`src/rtl/hdmi_pkg.sv`:
```
// Shared types and fixed TMDS symbols for the HDMI video transmitter.
package hdmi_pkg;

    typedef logic [9:0] tmds_sym_t;

    typedef enum logic [1:0] {
        CTRL     = 2'd0,
        PREAMBLE = 2'd1,
        GUARD    = 2'd2,
        VIDEO    = 2'd3
    } period_t;

    // Sync flags here mean "asserted", independent of the output polarity.
    typedef struct packed {
        period_t period;
        logic    hs;
        logic    vs;
    } timing_t;

    localparam timing_t TIM_IDLE = timing_t'{CTRL, 1'b0, 1'b0};

    localparam tmds_sym_t CTL_CODE [4] = '{
        10'b1101010100,
        10'b0010101011,
        10'b0101010100,
        10'b1010101011
    };

    localparam tmds_sym_t GUARD_CH0 = 10'b1011001100;
    localparam tmds_sym_t GUARD_CH1 = 10'b0100110011;
    localparam tmds_sym_t GUARD_CH2 = 10'b1011001100;

endpackage

```
`src/rtl/hdmi_video_tx_tmds_channel_encoder.sv`:
```
// One TMDS lane: DVI 8b/10b video coding, control and guard symbols, registered output.
module tmds_channel_encoder
    import hdmi_pkg::*;
#(
    parameter tmds_sym_t RST_SYM = 10'b1101010100
) (
    input  logic       clk_i,
    input  logic       rst_i,
    input  logic [1:0] period_i,
    input  logic [7:0] data_i,
    input  logic [1:0] c_i,
    input  logic [9:0] guard_i,
    output logic [9:0] sym_o
);

    logic [8:0]        qm;
    logic [3:0]        n1_data;
    logic [3:0]        n1_qm;
    logic              use_xnor;
    logic signed [4:0] diff;
    logic signed [4:0] cnt_q;
    logic signed [4:0] cnt_d;
    tmds_sym_t         sym_q;
    tmds_sym_t         sym_d;

    always_comb begin
        n1_data = '0;
        for (int i = 0; i < 8; i++) n1_data = n1_data + {3'b000, data_i[i]};
        use_xnor = (n1_data > 4'd4) || ((n1_data == 4'd4) && !data_i[0]);

        qm    = '0;
        qm[0] = data_i[0];
        for (int i = 1; i < 8; i++)
            qm[i] = use_xnor ? ~(qm[i-1] ^ data_i[i]) : (qm[i-1] ^ data_i[i]);
        qm[8] = ~use_xnor;

        n1_qm = '0;
        for (int i = 0; i < 8; i++) n1_qm = n1_qm + {3'b000, qm[i]};
        // ones minus zeros of the 8 coded bits, kept in mod-32 arithmetic
        diff = $signed({n1_qm, 1'b0}) - 5'sd8;

        if ((cnt_q == 5'sd0) || (diff == 5'sd0)) begin
            sym_d = {~qm[8], qm[8], (qm[8] ? qm[7:0] : ~qm[7:0])};
            cnt_d = qm[8] ? (cnt_q + diff) : (cnt_q - diff);
        end else if (((cnt_q > 5'sd0) && (diff > 5'sd0)) ||
                     ((cnt_q < 5'sd0) && (diff < 5'sd0))) begin
            sym_d = {1'b1, qm[8], ~qm[7:0]};
            cnt_d = cnt_q + (qm[8] ? 5'sd2 : 5'sd0) - diff;
        end else begin
            sym_d = {1'b0, qm[8], qm[7:0]};
            cnt_d = cnt_q - (qm[8] ? 5'sd0 : 5'sd2) + diff;
        end

        if (period_i != VIDEO) begin
            cnt_d = '0;
            sym_d = (period_i == GUARD) ? guard_i : CTL_CODE[c_i];
        end
    end

    always_ff @(posedge clk_i) begin
        if (rst_i) begin
            sym_q <= RST_SYM;
            cnt_q <= '0;
        end else begin
            sym_q <= sym_d;
            cnt_q <= cnt_d;
        end
    end

    assign sym_o = sym_q;

endmodule

```
`src/rtl/hdmi_video_tx.sv`:
```
// HDMI/DVI video transmitter: timing decode from hx/hy, rgb alignment, three TMDS lanes.
module hdmi_video_tx
    import hdmi_pkg::*;
#(
    parameter int SCREEN_WIDTH  = 720,
    parameter int SCREEN_HEIGHT = 480,
    parameter int FRAME_WIDTH   = 858,
    parameter int FRAME_HEIGHT  = 525,
    parameter int HSYNC_START   = 736,
    parameter int HSYNC_LEN     = 62,
    parameter int VSYNC_START   = 489,
    parameter int VSYNC_LEN     = 6,
    parameter int SYNC_ACTIVE   = 0,
    parameter int RGB_DELAY     = 1,
    parameter int DVI_MODE      = 0
) (
    input  logic        clk_h,
    input  logic        rst_h,
    input  logic [9:0]  hx,
    input  logic [9:0]  hy,
    input  logic [23:0] rgb_h,
    output logic [9:0]  tmds_ch0,
    output logic [9:0]  tmds_ch1,
    output logic [9:0]  tmds_ch2,
    output logic        de_o,
    output logic        hsync_o,
    output logic        vsync_o
);

    localparam logic       SYNC_ON    = (SYNC_ACTIVE != 0);
    localparam logic       DVI        = (DVI_MODE != 0);
    localparam logic [9:0] SW         = 10'(SCREEN_WIDTH);
    localparam logic [9:0] SH         = 10'(SCREEN_HEIGHT);
    localparam logic [9:0] SH_M1      = 10'(SCREEN_HEIGHT - 1);
    localparam logic [9:0] FH_LAST    = 10'(FRAME_HEIGHT - 1);
    localparam logic [9:0] FW_LAST    = 10'(FRAME_WIDTH - 1);
    localparam logic [9:0] FW_GUARD   = 10'(FRAME_WIDTH - 2);
    localparam logic [9:0] FW_PRE_END = 10'(FRAME_WIDTH - 3);
    localparam logic [9:0] FW_PRE     = 10'(FRAME_WIDTH - 10);
    localparam logic [9:0] HS_FIRST   = 10'(HSYNC_START);
    localparam logic [9:0] HS_END     = 10'(HSYNC_START + HSYNC_LEN);
    localparam logic [9:0] VS_FIRST   = 10'(VSYNC_START);
    localparam logic [9:0] VS_END     = 10'(VSYNC_START + VSYNC_LEN);
    localparam tmds_sym_t  CH0_RST    = CTL_CODE[{~SYNC_ON, ~SYNC_ON}];

    timing_t     tim_now;
    timing_t     tim_dly;
    timing_t     e1_q;
    logic [23:0] rgb_e1_q;
    logic        de_now;
    logic        next_act;
    logic        hs_lvl;
    logic        vs_lvl;
    logic [1:0]  c_ch1;

    always_comb begin
        tim_now    = TIM_IDLE;
        de_now     = (hx < SW) && (hy < SH);
        // the line after this one carries video, so it needs preamble and guard band
        next_act   = (hy == FH_LAST) || (hy < SH_M1);
        tim_now.hs = (hx >= HS_FIRST) && (hx < HS_END);
        tim_now.vs = (hy >= VS_FIRST) && (hy < VS_END);
        if (de_now)
            tim_now.period = VIDEO;
        else if (!DVI && next_act && (hx >= FW_GUARD) && (hx <= FW_LAST))
            tim_now.period = GUARD;
        else if (!DVI && next_act && (hx >= FW_PRE) && (hx <= FW_PRE_END))
            tim_now.period = PREAMBLE;
    end

    generate
        if (RGB_DELAY == 0) begin : g_nodly
            assign tim_dly = tim_now;
        end else begin : g_dly
            timing_t dly_q [RGB_DELAY];
            always_ff @(posedge clk_h) begin
                if (rst_h) begin
                    for (int i = 0; i < RGB_DELAY; i++) dly_q[i] <= TIM_IDLE;
                end else begin
                    dly_q[0] <= tim_now;
                    for (int i = 1; i < RGB_DELAY; i++) dly_q[i] <= dly_q[i-1];
                end
            end
            assign tim_dly = dly_q[RGB_DELAY-1];
        end
    endgenerate

    always_ff @(posedge clk_h) begin
        if (rst_h) begin
            e1_q     <= TIM_IDLE;
            rgb_e1_q <= '0;
        end else begin
            e1_q     <= tim_dly;
            rgb_e1_q <= rgb_h;
        end
    end

    assign hs_lvl = e1_q.hs ? SYNC_ON : ~SYNC_ON;
    assign vs_lvl = e1_q.vs ? SYNC_ON : ~SYNC_ON;
    assign c_ch1  = (e1_q.period == PREAMBLE) ? 2'b01 : 2'b00;

    tmds_channel_encoder #(.RST_SYM(CH0_RST)) u_enc0 (
        .clk_i(clk_h), .rst_i(rst_h), .period_i(e1_q.period), .data_i(rgb_e1_q[7:0]),
        .c_i({vs_lvl, hs_lvl}), .guard_i(GUARD_CH0), .sym_o(tmds_ch0)
    );

    tmds_channel_encoder #(.RST_SYM(CTL_CODE[0])) u_enc1 (
        .clk_i(clk_h), .rst_i(rst_h), .period_i(e1_q.period), .data_i(rgb_e1_q[15:8]),
        .c_i(c_ch1), .guard_i(GUARD_CH1), .sym_o(tmds_ch1)
    );

    tmds_channel_encoder #(.RST_SYM(CTL_CODE[0])) u_enc2 (
        .clk_i(clk_h), .rst_i(rst_h), .period_i(e1_q.period), .data_i(rgb_e1_q[23:16]),
        .c_i(2'b00), .guard_i(GUARD_CH2), .sym_o(tmds_ch2)
    );

    always_ff @(posedge clk_h) begin
        if (rst_h) begin
            de_o    <= 1'b0;
            hsync_o <= ~SYNC_ON;
            vsync_o <= ~SYNC_ON;
        end else begin
            de_o    <= (e1_q.period == VIDEO);
            hsync_o <= hs_lvl;
            vsync_o <= vs_lvl;
        end
    end

endmodule
```
`config.mk`:
```
export PLATFORM = asap7
export DESIGN_NAME = hdmi_video_tx
export DESIGN_NICKNAME = d
export VERILOG_FILES = /design/src/rtl/hdmi_pkg.sv /design/src/rtl/hdmi_video_tx_tmds_channel_encoder.sv /design/src/rtl/hdmi_video_tx.sv
export SDC_FILE = /design/constraint.sdc
export NUM_CORES = 1
export LEC_CHECK = 0
export BUFFER_PORTS_ARGS = -buffer_cell BUFx2_ASAP7_75t_R
export CAP_MARGIN = 5
export CORE_ASPECT_RATIO = 1.75
export CORE_UTILIZATION = 40
export CORNER = TC
export CTS_CLUSTER_SIZE = 40
export DETAILED_ROUTE_END_ITERATION = 12
export GPL_TIMING_DRIVEN = 0
export HOLD_SLACK_MARGIN = 6.0
export SLEW_MARGIN = 5
export SYNTH_ARGS = -nofsm -noshare
export SYNTH_HDL_FRONTEND = slang
export SYNTH_SLANG_ARGS = --single-unit
```
`constraint.sdc`:
```
# times in ps, capacitances in fF
create_clock -name clk_h -period 1315 [get_ports clk_h]
set_input_delay 65.75 -clock clk_h [delete_from_list [all_inputs] [get_ports clk_h]]
set_output_delay 65.75 -clock clk_h [all_outputs]
set_load 10 [all_outputs]
```
; After elaboration in Yosys (flattened, before gate mapping)
; Memories as Yosys holds them, arrays and structs flattened. A register that Yosys moved wholly into a read port is not among the register bits.
; Cells that the tools add are included.
[totals]
regBits = 72
ram_bits = 4
input_bits = 46
output_inout_bits = 33
word_cells = 265
n_memories = 1
[memory_table]
columns = name, words, width, rd, rd_clocked_by_memory_dff, write_ports, line_no
row1 = g_dly.dly_q, 1, 4, 1, 1, 1, hdmi_video_tx.sv:75  ; timing_t dly_q [RGB_DELAY];
[op_classes]
add_sub_neg = 63
order_cmp = 28
n_eq_ne = 8
n_mux = 68
bitwise_logic = 50
reduce_logical = 37
[ops]
columns = cell, count
row1 = $mux 10, 15
row2 = $add 4x1->4, 36
row3 = $add 5x5->5, 9
row4 = $mux 5, 9
row5 = $sub 5x5->5, 9
row6 = $bmux 10 s2, 2
row7 = $ge 10x10->1 const B, 3
row8 = $gt 5x1->1 const B, 6
row9 = $logic_not 5->1, 6
row10 = $lt 10x9->1 const B, 3
row11 = $lt 5x1->1 const B, 6
row12 = $mux 1, 29
row13 = $mux 8, 3
row14 = $not 1->1, 24
row15 = $not 8->8, 3
row16 = $xor 1x1->1, 21
row17 = $le 10x10->1 const B, 2
row18 = $lt 10x10->1 const B, 2
row19 = $logic_and 1x1->1, 16
row20 = $mux 2, 8
row21 = $sub 5x5->5 const B, 3
row22 = $add 1x1->2, 6
row23 = $eq 4x3->1 const B, 3
row24 = $gt 4x3->1 const B, 3
row25 = 14 further kinds, 27

; Depth between registers and ports, before layout
; Gate-level depths: netlist (run 1).
[logic_depth]
depth_word = 37
ltp_mapped = 30
depth_no_buf = 28

; By module
; From an unflattened synthesis (run 1), not the netlist that was laid out.
[unflattened]
hier_cells = 737
area_unflattened_um2 = 92.277
[modules_own_cells]
columns = module, instances, cells_each, area_per_inst_um2, seq_area_each_um2
row1 = tmds_channel_encoder (u_enc1 ...), 2, 198, 24.713, 4.082
row2 = tmds_channel_encoder (u_enc0), 1, 196, 24.290, 4.082
row3 = hdmi_video_tx, 1, 145, 18.560, 10.206

; Least setup slack after synthesis (run 1)
; No wires, ideal clock.
[synth_timing]
path_kind = reg2reg
start = register rgb_e1_q[1]
end = register u_enc0.cnt_q[3]
setup_ps = 20.2
arrival_time_ps = 1069.5
t_required_ps = 1294.8
path_slack_ps = 225.4
path_stages_with_launch = 25
n_path_buf = 1
synth_period_minus_slack_ps = 1089.6
path_cell_list = DFFHQNx1 INVx1 FAx1 XOR2x2 FAx1 AND2x2 AO32x1 AO21x1 OA211x2 BUFx6f XNOR2x2 FAx1 INVx1 FAx1 FAx1 INVx1 FAx1 INVx1 FAx1 INVx1 FAx1 NAND2x1 OA211x2 INVx1 OA211x2
[synth_via]
elab_chain_cells = 36
elab_cells_between_ends = 58
classes_between = add/sub: 21 / order compare: 3 / eq/ne: 1 / mux: 12 / bitwise: 14 / reduce/logical: 7
[synth_rtl]
columns = item, line_no
row1 = from (decl), hdmi_video_tx.sv:49  ; logic [23:0] rgb_e1_q;
row2 = from (signal assigned), hdmi_video_tx.sv:94  ; rgb_e1_q <= rgb_h;
row3 = branches (longest 35 deep; another with $add 4x1->4), n/a
row4 = $mux 5 *, hdmi_video_tx_tmds_channel_encoder.sv:42  ; if ((cnt_q == 5'sd0) || (diff == 5'sd0)) begin
row5 = to (signal assigned), hdmi_video_tx_tmds_channel_encoder.sv:66  ; cnt_q <= cnt_d;
row6 = to (decl), hdmi_video_tx_tmds_channel_encoder.sv:21  ; logic signed [4:0] cnt_q;
; Mark *: on every way between the ends.
; A chain may end at the register's enable or synchronous reset.

; Worst setup path in the final report (run 1)
; Same ends and word-level chain as after synthesis.

==> key figures, run 1 <==
Outcome
  – Run status: complete, no violations

STA
  – Unrepaired setup endpoints after global routing: no
  – Worst Skew: 4.33 ps
  – Number of pins exceeding their max-slew limit in the final report: 0
  – Worst slew margin relative to its limit: 44.7%
  – Clock period minus worst slack: 1198 ps
  – Setup tns final: 0 ps
  – Final count of negative-setup-slack endpoints: 0
  – Worst path setup slack after routing: 117 ps
  – Peak Freq: 835 MHz
  – Slew @ Worst Pin: 177 ps
  – Final number of hold-violating endpoints: 0
  – Final critical-path share of the clock period: 91.1%

Worst setup path
  – Kind of start point of the critical path: register
  – Worst Setup Path Type: reg2reg
  – Endpoint class of the critical path: register
  – Critical path data arrival time: 1252 ps
  – Critical path required time: 1368 ps
  – Number of cells on the worst reg-to-reg path: 24
  – Slack of the worst reg-to-reg path: 117 ps
  – Worst r2r dst: u_enc0.cnt_q[3]$_SDFF_PP0_
  – Startpoint of the worst-slack reg-to-reg timing path: rgb_e1_q[1]$_SDFF_PP0_
  – Max Fanout on Critical Path: 11

Finish
  – Synth-to-layout area growth: 14.3%
  – Layout cell share with drive strength beyond 1: 43.7%
  – Net count reported at finish: 813
  – Diode count: 0

Clocking
  – Clock Tree Buf Depth: 2
  – Worst-Skew Late Latency: 65 ps
  – Number of clock buffers inserted by TritonCTS: 9
  – Total number of H-tree levels: 3
  – Clock tree from TritonCTS: built
  – CTS Root Cell: BUFx4
  – Number of clock sinks: 77
  – Hold bufs inserted after CTS: 0
  – Number of setup buffers added after CTS: 0
  – Clk slew on worst S/H paths: 26 ps
  – Resized cells post-CTS: 0

Floorplan
  – Area inside the core boundary: 204 um2
  – Full die area: 270 um2
  – Floorplan die width: 12.9 um
  – Row Count: 70
  – Effective utilization at floorplan: 40.4%
  – I/O pin cnt: 79
  – Y dimension of the die: 21.0 um

Place
  – IO Port Bufs: 77
  – Placer Congestion: 0.558
  – Post-placement worst setup slack: 118 ps
  – Placed wire-length estimate: 1.29 mm

Synthesis
  – Sequential area share after synthesis: 27.2%
  – Arithmetic-cell share of the synthesized area counting full adders, half adders and majority gates: 11.0%
  – Largest family of logic cells by synthesized area: simple AND/OR/NAND/NOR gates
  – Number of synthesized register bits: 77
  – Synthesized netlist net count: 725
  – Compound-gate portion of the synthesized area: 14.6%
  – Post-Syn Area: 82.5 um2
  – Count of warnings emitted by yosys: 1
  – Xor and xnor area share after synthesis: 19.3%
  – Top cells by area in the synthesized netlist: DFFHQNx1, XNOR2x2, FAx1
  – Yosys top cell by area: DFFHQNx1
  – Synthesized area divided by synthesized cell count: 0.129 um2
  – Count of different cell masters after synthesis: 41
  – Area fraction in and, or, nand and nor cells after synthesis: 19.9%
  – Share of the synthesized area in the top cell type: 27.2%
  – Post-synthesis instance total: 639

Global route
  – First-pass GRT wire length: 2.49 mm
  – Maximum number of pins on one net before global-route repair: 15
  – Overall fraction of global-route tracks in use: 7.14%
  – Total overflow reported by the global router: 0
  – Vias in the first global route: 5346

Flow run
  – Max-cap viol count: 0

Drt
  – Count of unresolved DRC violations after routing: 0
  – Wire length on M3: 880 um
  – Sum of routed wire length over all layers: 1.51 mm
  – Count of vias placed by the detailed router: 5187
  – Via density: 5.95
  – Number of violations reported at the end of detailed-routing iteration 0: 96
  – Total iterations of the first detailed-routing run: 4
  – Routed Antenna Nets: 0
  – Routed M4 length: 81 um
  – Post-route M2 wirelength: 508 um
  – Routed length per instance: 1.73 um

Hold path
  – Min-Delay Startpoint: rgb_h[7]
  – Min-Delay Path Depth: 2
  – Class of the most critical hold timing path: in2reg
  – Endpoint of the worst hold-timing path: rgb_e1_q[7]$_SDFF_PP0_
[state kept, by name, summed over array words and instances, names as in the netlist]
signal	cells
u_enc2.sym_o	10
hsync_o	1
de_o	1
u_enc0.sym_o	10
vsync_o	1
g_dly.dly_q	4
e1_q	4
u_enc0.cnt_q	4
u_enc1.cnt_q	4
u_enc2.cnt_q	4
u_enc1.sym_o	10
rgb_e1_q	24
[worst max-delay path by stage]
stage / from / to / slack, ps / cells past startpoint
2_1_floorplan: rgb_e1_q[1]$_SDFF_PP0_ / u_enc0.cnt_q[3]$_SDFF_PP0_ / 225 / 24
3_3_place_gp: rgb_e1_q[16]$_SDFF_PP0_ / u_enc2.cnt_q[4]$_SDFF_PP0_ / 131 / 24
3_5_place_dp: rgb_e1_q[1]$_SDFF_PP0_ / u_enc0.cnt_q[3]$_SDFF_PP0_ / 118 / 24
4_1_cts: rgb_e1_q[1]$_SDFF_PP0_ / u_enc0.cnt_q[3]$_SDFF_PP0_ / 117 / 24
5_1_grt: rgb_e1_q[16]$_SDFF_PP0_ / u_enc2.cnt_q[4]$_SDFF_PP0_ / 71 / 24
6_report: rgb_e1_q[1]$_SDFF_PP0_ / u_enc0.cnt_q[3]$_SDFF_PP0_ / 117 / 24
[synth_stat cells]
library cell and number:
OR5x1 2, OR4x1 9, XNOR2x2 71, BUFx4f 1, NOR2x1 24, INVx2 2
AND2x4 1, OA21x2 16, AOI211x1 3, BUFx3 3, AND4x1 12, OA22x2 1
MAJx2 7, OR2x2 15, NAND2x1 44, AOI22x1 1, AO21x2 2, AND2x2 47
AOI21x1 11, OAI22x1 4, NAND3x1 2, OA211x2 17, FAx1 40, AO221x1 2
XNOR2x1 3, AO32x1 2, OR3x1 10, OAI21x1 13, XOR2x2 25, AO21x1 34
AND5x1 1, AND3x2 1, AND3x1 11, OA31x2 1, AOI221x1 1, NAND2x2 1
DFFHQNx1 77, AO22x1 1, INVx1 105, BUFx6f 4, BUFx2 12
[metal layers]
metal | up-vias | track usage (%) | share of wire, %
M7 | - | 0 | 0
M6 | 0 | 0 | 0
M5 | 0 | 1.95 | 2.4
M4 | 32 | 2.06 | 5.4
M3 | 183 | 17.5 | 58
M2 | 2858 | 12.5 | 34
M1 | 2114 | - | -
[cell usage in the layout (no fill, tap or decap), drive strengths merged, types with 17 or more instances in the layout]
cell type  instances
INV              111
AND2              48
XOR2              25
AO21              36
FA                40
DFFHQN            77
BUF              109
XNOR2             74
NOR2              24
NAND2             45
OA211             17
[final cells by class]
type / instances / area, um2
Buffer: 20 / 1.84
Clock buffer: 12 / 1.68
Clock inverter: 4 / 0.423
Fill cell: 1057 / 110
Inverter: 107 / 4.71
Multi-Input combinational cell: 435 / 53.5
Sequential cell: 77 / 22.5
Tap cell: 140 / 4.08
Timing Repair Buffer: 77 / 5.61
[worst max-delay path, cell delays in order (launching register included)]
cell and delay (ps):
DFFHQNx1 74, INVx1 26, FAx1 137, XOR2x2 65
FAx1 71, AND2x2 38, AO32x1 32, AO21x1 21
OA211x2 38, BUFx6f 25, XNOR2x2 34, FAx1 67
INVx1 27, FAx1 72, FAx1 125, INVx1 47
FAx1 70, INVx1 36, FAx1 27, INVx1 21
FAx1 46, NAND2x1 12, OA211x2 36, INVx1 9
OA211x2 25
[through the flow]
step	hold WS, ps	utilization, %	instances	cell area [um2]
detailed placement	49.2	45.2	856	92.2
CTS	12.6	46.2	872	94.3
finish	16.0	46.2	872	94.3
global placement	49.1	45.2	856	92.2
floorplan	48.9	-	639	82.5
global route	11.1	46.2	872	94.3
[cell families after synthesis]
kind of cell / Yosys count
AOI/OAI and AO/OA: 109
xor gates and xnor gates: 99
adders and majority gates: 47
buffers and inverters: 127
DFF: 77
and+or+nand+nor: 180
Power of run 1 is not shown: default switching activity piles up to over one toggle a cycle in this logic, so the estimate is an artifact.
==> run 2: changes to the inputs <==
==> constraint.sdc (replaced) <==
# times in ps, capacitances in fF
create_clock -name clk_h -period 1090 [get_ports clk_h]
set_input_delay 54.5 -clock clk_h [delete_from_list [all_inputs] [get_ports clk_h]]
set_output_delay 54.5 -clock clk_h [all_outputs]
set_load 10 [all_outputs]
==> run 2 against run 1 <==
  * First-iteration DRC count up 15%
  * Largest cell class unchanged
  * Sequential share of layout area down 0.70 points
  * Clock skew rose by 0.21 ps
  * Flip-flop and latch count is the same
  * Cell count increased by 4.2%
  * Die area is the same
  * Clock-buffer cell count is the same
  * Design area rose by 3.1%
  * Via count up 3.3%
  * Non-clock buffer count rose by 37
  * Worst setup slack got worse by 75 ps
  * Utilization increased by 1.4 points
==> key figures, run 2 (same netlist as run 1, synthesis figures left out) <==
Hold path
  – Endpoint of the worst hold-timing path: g_dly.dly_q[0][2]$_SDFF_PP0_
  – Min-Delay Path Depth: 3 (+1)
  – Min-Delay Startpoint: hx[3]
  – Class of the most critical hold timing path: in2reg

Global route
  – Global routing M2 resource utilization: 12.6% (+0.082 points)
  – Vias in the first global route: 5499 (+2.9%)
  – Grt M3 use: 17.8% (+0.33 points)
  – First-pass GRT wire length: 2.53 mm (+1.6%)
  – GR Layer Usage M4: 2.03% (-0.030 points)
  – Maximum number of pins on one net before global-route repair: 15 (unchanged)
  – Grt peak-use layer: M3
  – Total overflow reported by the global router: 0 (unchanged)
  – Overall fraction of global-route tracks in use: 7.23% (+0.085 points)

Drt
  – Routed Antenna Nets: 0 (unchanged)
  – Sum of routed wire length over all layers: 1.53 mm (+1.6%)
  – Count of vias placed by the detailed router: 5356 (+3.3%)
  – Via density: 5.89 (-0.94%)
  – Number of violations reported at the end of detailed-routing iteration 0: 110 (+15%)
  – Routed length per instance: 1.68 um (-2.5%)
  – Post-route M2 wirelength: 507 um (-0.20%)
  – Wire length on M3: 903 um (+2.6%)
  – Total iterations of the first detailed-routing run: 4 (unchanged)
  – Routed M4 length: 84 um (+3.7%)
  – Count of unresolved DRC violations after routing: 0 (unchanged)

Worst setup path
  – Crit-path leading delay family: adder cells
  – Worst r2r dst: u_enc1.cnt_q[4]$_SDFF_PP0_
  – Slack of the worst reg-to-reg path: 42 ps (-75 ps)
  – Endpoint class of the critical path: register
  – Biggest cell delay along the critical path: 80 ps (-57 ps)
  – Crit. path cell count: 28 (+17%)
  – Critical path's most frequent cell: FAx1
  – Startpoint of the worst-slack reg-to-reg timing path: rgb_e1_q[8]$_SDFF_PP0_
  – Worst Setup Path Type: reg2reg
  – Max Fanout on Critical Path: 8 (-3)
  – Library cell contributing the largest single delay on the critical path: FAx1
  – Number of buffer and inverter stages on the critical path: 3 (-4)
  – Critical path required time: 1142 ps (-226 ps)
  – Critical path data arrival time: 1100 ps (-152 ps)
  – Kind of start point of the critical path: register
  – Number of cells on the worst reg-to-reg path: 28 (+17%)

Floorplan
  – Area inside the core boundary: 204 um2 (unchanged)
  – Floorplan die width: 12.9 um (unchanged)
  – I/O pin cnt: 79 (unchanged)
  – Full die area: 270 um2 (unchanged)
  – Row Count: 70 (unchanged)
  – Effective utilization at floorplan: 40.4% (unchanged)
  – Y dimension of the die: 21.0 um (unchanged)

Clocking
  – Clock tree from TritonCTS: built
  – CTS Root Cell: BUFx4
  – Worst-Skew Late Latency: 65 ps (about the same)
  – Number of clock buffers inserted by TritonCTS: 9 (unchanged)
  – Clk slew on worst S/H paths: 25 ps (about the same)
  – Clock Tree Buf Depth: 2 (unchanged)
  – Total number of H-tree levels: 3 (unchanged)
  – Number of clock sinks: 77 (unchanged)

STA
  – Worst slew margin relative to its limit: 71.9% (+27 points)
  – Final critical-path share of the clock period: 96.1% (+5.0 points)
  – Final number of hold-violating endpoints: 0 (unchanged)
  – Number of pins exceeding their max-slew limit in the final report: 0 (unchanged)
  – Slew @ Worst Pin: 89.9 ps (-87.2 ps)
  – Worst Skew: 4.53 ps (+0.206 ps)
  – Tightest hold margin: 16.8 ps (+0.783 ps)
  – Unrepaired setup endpoints after global routing: no
  – Final count of negative-setup-slack endpoints: 0 (unchanged)
  – Clock period minus worst slack: 1048 ps (-150 ps)
  – Peak Freq: 954 MHz (+14%)

Finish
  – Register name with the most flops: rgb_e1_q
  – Synth-to-layout area growth: 17.8%
  – Layout cell share with drive strength beyond 1: 46.6% (+2.8 points)
  – Filler cell count in the final layout: 1054 (-0.28%)
  – Most common cell after layout, fill and taps aside: BUFx2
  – Diode count: 0 (unchanged)
  – Highest-count cells in the layout ignoring fill and taps: BUFx2, INVx1, DFFHQNx1
  – Flip-flop count of the largest register, all copies and words added: 24 (unchanged)
  – Net count reported at finish: 850 (+4.6%)
  – Final Util: 47.6% (+1.4 points)

Place
  – IO Port Bufs: 77 (unchanged)
  – Placer Congestion: 0.558 (unchanged)
  – Placed wire-length estimate: 1.29 mm (unchanged)

Flow run
  – Max-cap viol count: 0 (unchanged)

Outcome
  – Run status: complete, no violations
[run 2: cell types whose count changed in the layout (fill, tap and decap cells not counted), sizes merged]
cell	before	now
BUF	109	146
[run 2: routing by layer]
metal  vias to the layer above  share of wire [%]
M2                        2953                 33
M3                         186                 59
M5                           0                2.3
M1                        2185                  -
M7                           -                  0
M6                           0                  0
M4                          32                5.5
[run 2: worst max path at each step]
stage,start,to
global route,rgb_e1_q[1]$_SDFF_PP0_,u_enc0.cnt_q[3]$_SDFF_PP0_
detailed placement,rgb_e1_q[1]$_SDFF_PP0_,u_enc0.cnt_q[3]$_SDFF_PP0_
floorplan,rgb_e1_q[1]$_SDFF_PP0_,u_enc0.cnt_q[3]$_SDFF_PP0_
CTS,rgb_e1_q[1]$_SDFF_PP0_,u_enc0.cnt_q[3]$_SDFF_PP0_
finish,rgb_e1_q[8]$_SDFF_PP0_,u_enc1.cnt_q[4]$_SDFF_PP0_
global placement,rgb_e1_q[16]$_SDFF_PP0_,u_enc2.cnt_q[4]$_SDFF_PP0_
[run 2: area by class of cell]
type / instances / area, um2 / area share, %
clock buffer: 12 / 1.68 / 1.73
tap: 140 / 4.08 / 4.20
multi-input combinational: 435 / 53.5 / 55.0
timing repair buffer: 114 / 8.50 / 8.75
clock inverter: 4 / 0.423 / 0.435
buffer: 20 / 1.84 / 1.89
sequential: 77 / 22.5 / 23.1
inverter: 107 / 4.71 / 4.85
[run 2: repair_timing]
action / CTS / global route
resized for setup: 0 / 1
pin swaps: 3 / 8
hold endpoints to repair: 23 / 1
hold buffers: 23 / 1
setup endpoints to repair: 6 / 6
cloned: 0 / 0
setup buffers: 4 / 9
[run 2: through the flow]
stage          TNS, ps  setup WS, ps  instances  area (um2)
2_1_floorplan        0         0.354        639        82.5
3_3_place_gp      -442         -93.9        856        92.2
3_5_place_dp      -534          -107        856        92.2
4_1_cts          -3.81         -3.81        899        96.3
5_1_grt              0          3.34        909        97.2
6_report             0          42.1        909        97.2
[run 2: worst register-to-register path: cells and delay by family (launching register included)]
kind            cells  stage delay [ps]
fa+ha+maj           7              361
simple gates        7              210
compound gates      7              196
buf+inv             3               63
xor+xnor            4              151
flops               1               55
Power of run 2 is left out for the same reason.
==> run 3: changes to the inputs <==
--- a/config.mk
+++ b/config.mk
@@ -5,6 +5,7 @@
 export SDC_FILE = /design/constraint.sdc
 export NUM_CORES = 1
 export LEC_CHECK = 0
+export ABC_AREA = 1
 export BUFFER_PORTS_ARGS = -buffer_cell BUFx2_ASAP7_75t_R
 export CAP_MARGIN = 5
 export CORE_ASPECT_RATIO = 1.75
==> run 3 against run 2 <==
  * Hold slack improved by 0.24 ps
  * First-iteration DRC count shrank 11%
  * Wire length up 8.4%
  * Via count is 11% higher
  * Utilization down 0.52 points
  * Maximum frequency rose by 0.77%
==> key figures, run 3 <==
Synthesis
  – Yosys top cell by area: DFFHQNx1
  – Top cells by area in the synthesized netlist: DFFHQNx1, XOR2x2, FAx1
  – Post-Syn Area: 91.0 um2 (+10%)
  – Post-synthesis instance total: 759 (+19%)
  – Count of warnings emitted by yosys: 1 (unchanged)
  – Share of synthesized flip-flops with an asynchronous set or reset: 0% (unchanged)
  – Synthesized netlist net count: 845 (+17%)
  – Synthesized area divided by synthesized cell count: 0.120 um2 (-7.1%)
  – Count of different cell masters after synthesis: 31 (-24%)
  – Primary flip-flop cell chosen by synthesis mapping: DFFHQNx1
  – Share of the synthesized area in the top cell type: 24.7% (-2.6 points)
  – Sequential area share after synthesis: 24.7% (-2.6 points)
  – Number of synthesized register bits: 77 (unchanged)
  – Leading cell types by count after synthesis: INVx1, DFFHQNx1, AOI21x1
  – Most frequently used cell type in the post-synthesis netlist: INVx1

Drt
  – Via density: 5.80 (-1.5%)
  – Number of violations reported at the end of detailed-routing iteration 0: 98 (-11%)
  – Sum of routed wire length over all layers: 1.66 mm (+8.4%)
  – Routed Antenna Nets: 0 (unchanged)
  – Total iterations of the first detailed-routing run: 3 (-1)
  – Count of unresolved DRC violations after routing: 0 (unchanged)
  – Count of vias placed by the detailed router: 5941 (+11%)
  – Routed length per instance: 1.62 um (-3.8%)

Clocking
  – Number of clock sinks: 77 (unchanged)
  – Clock Tree Buf Depth: 2 (unchanged)
  – Worst-Skew Late Latency: 66 ps (about the same)
  – Number of clock buffers inserted by TritonCTS: 9 (unchanged)
  – Clock tree from TritonCTS: built
  – CTS Root Cell: BUFx4
  – Total number of H-tree levels: 3 (unchanged)
  – Clk slew on worst S/H paths: 27 ps (+2 ps)

Floorplan
  – Row Count: 73 (+4.3%)
  – Area inside the core boundary: 224 um2 (+9.5%)
  – Floorplan die width: 13.4 um (+4.3%)
  – Y dimension of the die: 22.0 um (+4.6%)
  – I/O pin cnt: 79 (unchanged)
  – Full die area: 294 um2 (+9.0%)
  – Effective utilization at floorplan: 40.7% (+0.32 points)

Finish
  – Flip-flop count of the largest register, all copies and words added: 24 (unchanged)
  – Filler cell count in the final layout: 1200 (+14%)
  – Highest-count cells in the layout ignoring fill and taps: INVx1, BUFx2, DFFHQNx1
  – Final design instance area without fill: 105 um2 (+8.3%)
  – Synth-to-layout area growth: 15.6%
  – Diode count: 0 (unchanged)
  – Register name with the most flops: rgb_e1_q
  – Layout cell share with drive strength beyond 1: 32.9% (-14 points)
  – Net count reported at finish: 959 (+13%)
  – Most common cell after layout, fill and taps aside: INVx1
  – Finished Layout Cells: 1024 (+13%)

STA
  – Worst slew margin relative to its limit: 51.6% (-20 points)
  – Worst path setup slack after routing: 50.1 ps (+8.02 ps)
  – Number of pins exceeding their max-slew limit in the final report: 0 (unchanged)
  – Unrepaired setup endpoints after global routing: no
  – Worst Skew: 4.58 ps (+0.0510 ps)
  – Clock period minus worst slack: 1040 ps (-8.02 ps)
  – Peak Freq: 962 MHz (+0.77%)
  – Final count of negative-setup-slack endpoints: 0 (unchanged)
  – Final critical-path share of the clock period: 95.4% (-0.74 points)
  – Final number of hold-violating endpoints: 0 (unchanged)
  – Slew @ Worst Pin: 155 ps (+65.0 ps)

Global route
  – Total overflow reported by the global router: 0 (unchanged)
  – Maximum number of pins on one net before global-route repair: 15 (unchanged)
  – First-pass GRT wire length: 2.78 mm (+9.9%)
  – Overall fraction of global-route tracks in use: 7.42% (+0.19 points)
  – Vias in the first global route: 5997 (+9.1%)

Place
  – Placer Congestion: 0.535 (-4.1%)
  – IO Port Bufs: 75 (-2.6%)
  – Placed wire-length estimate: 1.42 mm (+10%)
  – Placed cell count: 980 (+14%)
  – Post-placement worst setup slack: -42.3 ps (+64.5 ps)
  – Area post-placement: 101 um2 (+9.3%)

Worst setup path
  – Worst Setup SP: rgb_e1_q[0]$_SDFF_PP0_
  – Critical path data arrival time: 1101 ps (about the same)
  – Kind of start point of the critical path: register
  – Max Fanout on Critical Path: 11 (+3)
  – Startpoint of the worst-slack reg-to-reg timing path: rgb_e1_q[0]$_SDFF_PP0_
  – Critical path required time: 1152 ps (+9 ps)
  – Endpoint class of the critical path: register
  – Worst Setup Path Type: reg2reg

Pwr
  – Max VDD drop: 0.00272 V
  – Static leakage power: 83.4 nW
  – Power per cell area: 7730 mW/mm2

Hold path
  – Class of the most critical hold timing path: in2reg
  – Min-Delay Startpoint: rst_h

Outcome
  – Run status: complete, no violations

Flow run
  – Max-cap viol count: 0 (unchanged)
[run 3: worst paths after layout]
path | endpoint | slack, ps | cells after the start
setup / recovery | u_enc0.cnt_q[3]$_SDFF_PP0_ | 50 | 26
hold / removal | u_enc1.sym_o[2]$_SDFF_PP1_ | 17 | 3
setup reg to reg | u_enc0.cnt_q[3]$_SDFF_PP0_ | 50 | 26
hold reg to reg | e1_q[2]$_SDFF_PP0_ | 45 | 1
[run 3: area by class of cell]
cell class / instances / area [um2] / share of cell area, %
timing repair buffer: 103 / 7.57 / 7.19
inverter: 148 / 6.50 / 6.18
multi-input combinational: 513 / 60.3 / 57.3
tap: 146 / 4.26 / 4.04
clock buffer: 12 / 1.76 / 1.68
sequential: 77 / 22.5 / 21.3
clock inverter: 4 / 0.598 / 0.568
buffer: 21 / 1.82 / 1.73
[run 3: cell families after synthesis]
kind of cell	share of synthesized area, %
buf+inv	9.11
flops	24.7
compound gates	21.7
fa+ha+maj	9.40
simple gates	22.8
xor+xnor	12.3
[run 3: routing by layer]
metal / global-route usage, % / up-vias / wire [um]
M7: 0 / - / 0
M6: 0 / 0 / 0
M5: 2.17 / 0 / 41
M4: 2.22 / 28 / 99
M3: 17.5 / 169 / 954
M2: 13.7 / 3229 / 564
M1: - / 2515 / -
[run 3: what timing repair did]
item / in CTS / in global routing
gates cloned: 0 / 0
setup buffers: 3 / 1
setup endpoints to repair: 8 / 6
pin swaps: 2 / 4
resized for setup: 0 / 3
hold buffers: 24 / 0
endpoints found under the hold margin: 24 / 0
[run 3: critical path: stages, from the launching register on]
cell,delay (ps)
DFFHQNx2,79
INVx1,27
FAx1,78
BUFx2,47
XOR2x2,40
FAx1,43
INVx1,18
OA211x2,34
OA21x2,24
OR3x1,28
NAND2x1,15
BUFx3,36
XOR2x2,35
FAx1,60
INVx1,22
FAx1,61
FAx1,76
INVx1,39
FAx1,50
INVx1,32
FAx1,29
INVx1,20
FAx1,50
NAND2x1,21
OA21x2,24
NAND2x1,8
OA211x2,36
[run 3: through the flow]
step	hold WS [ps]	total power, W	setup TNS (ps)	util (%)
after floorplan	48.9	0.000693	0	-
after global placement	49.0	0.000734	-61.7	45.1
after detailed placement	49.1	0.000738	-92.6	45.1
after CTS	13.7	0.000816	0	47.0
after global routing	14.4	0.000851	0	47.1
final	17.0	0.000814	0	47.1
[run 3: power breakdown]
part | switching (W) | total, W | internal, W
sequential | 0.00000215 | 0.0000878 | 0.0000856
clock | 0.0000327 | 0.0000665 | 0.0000338
combinational | 0.000345 | 0.000660 | 0.000315
total | 0.000379 | 0.000814 | 0.000435
No activity file was read; power rests on OpenSTA's default activity.
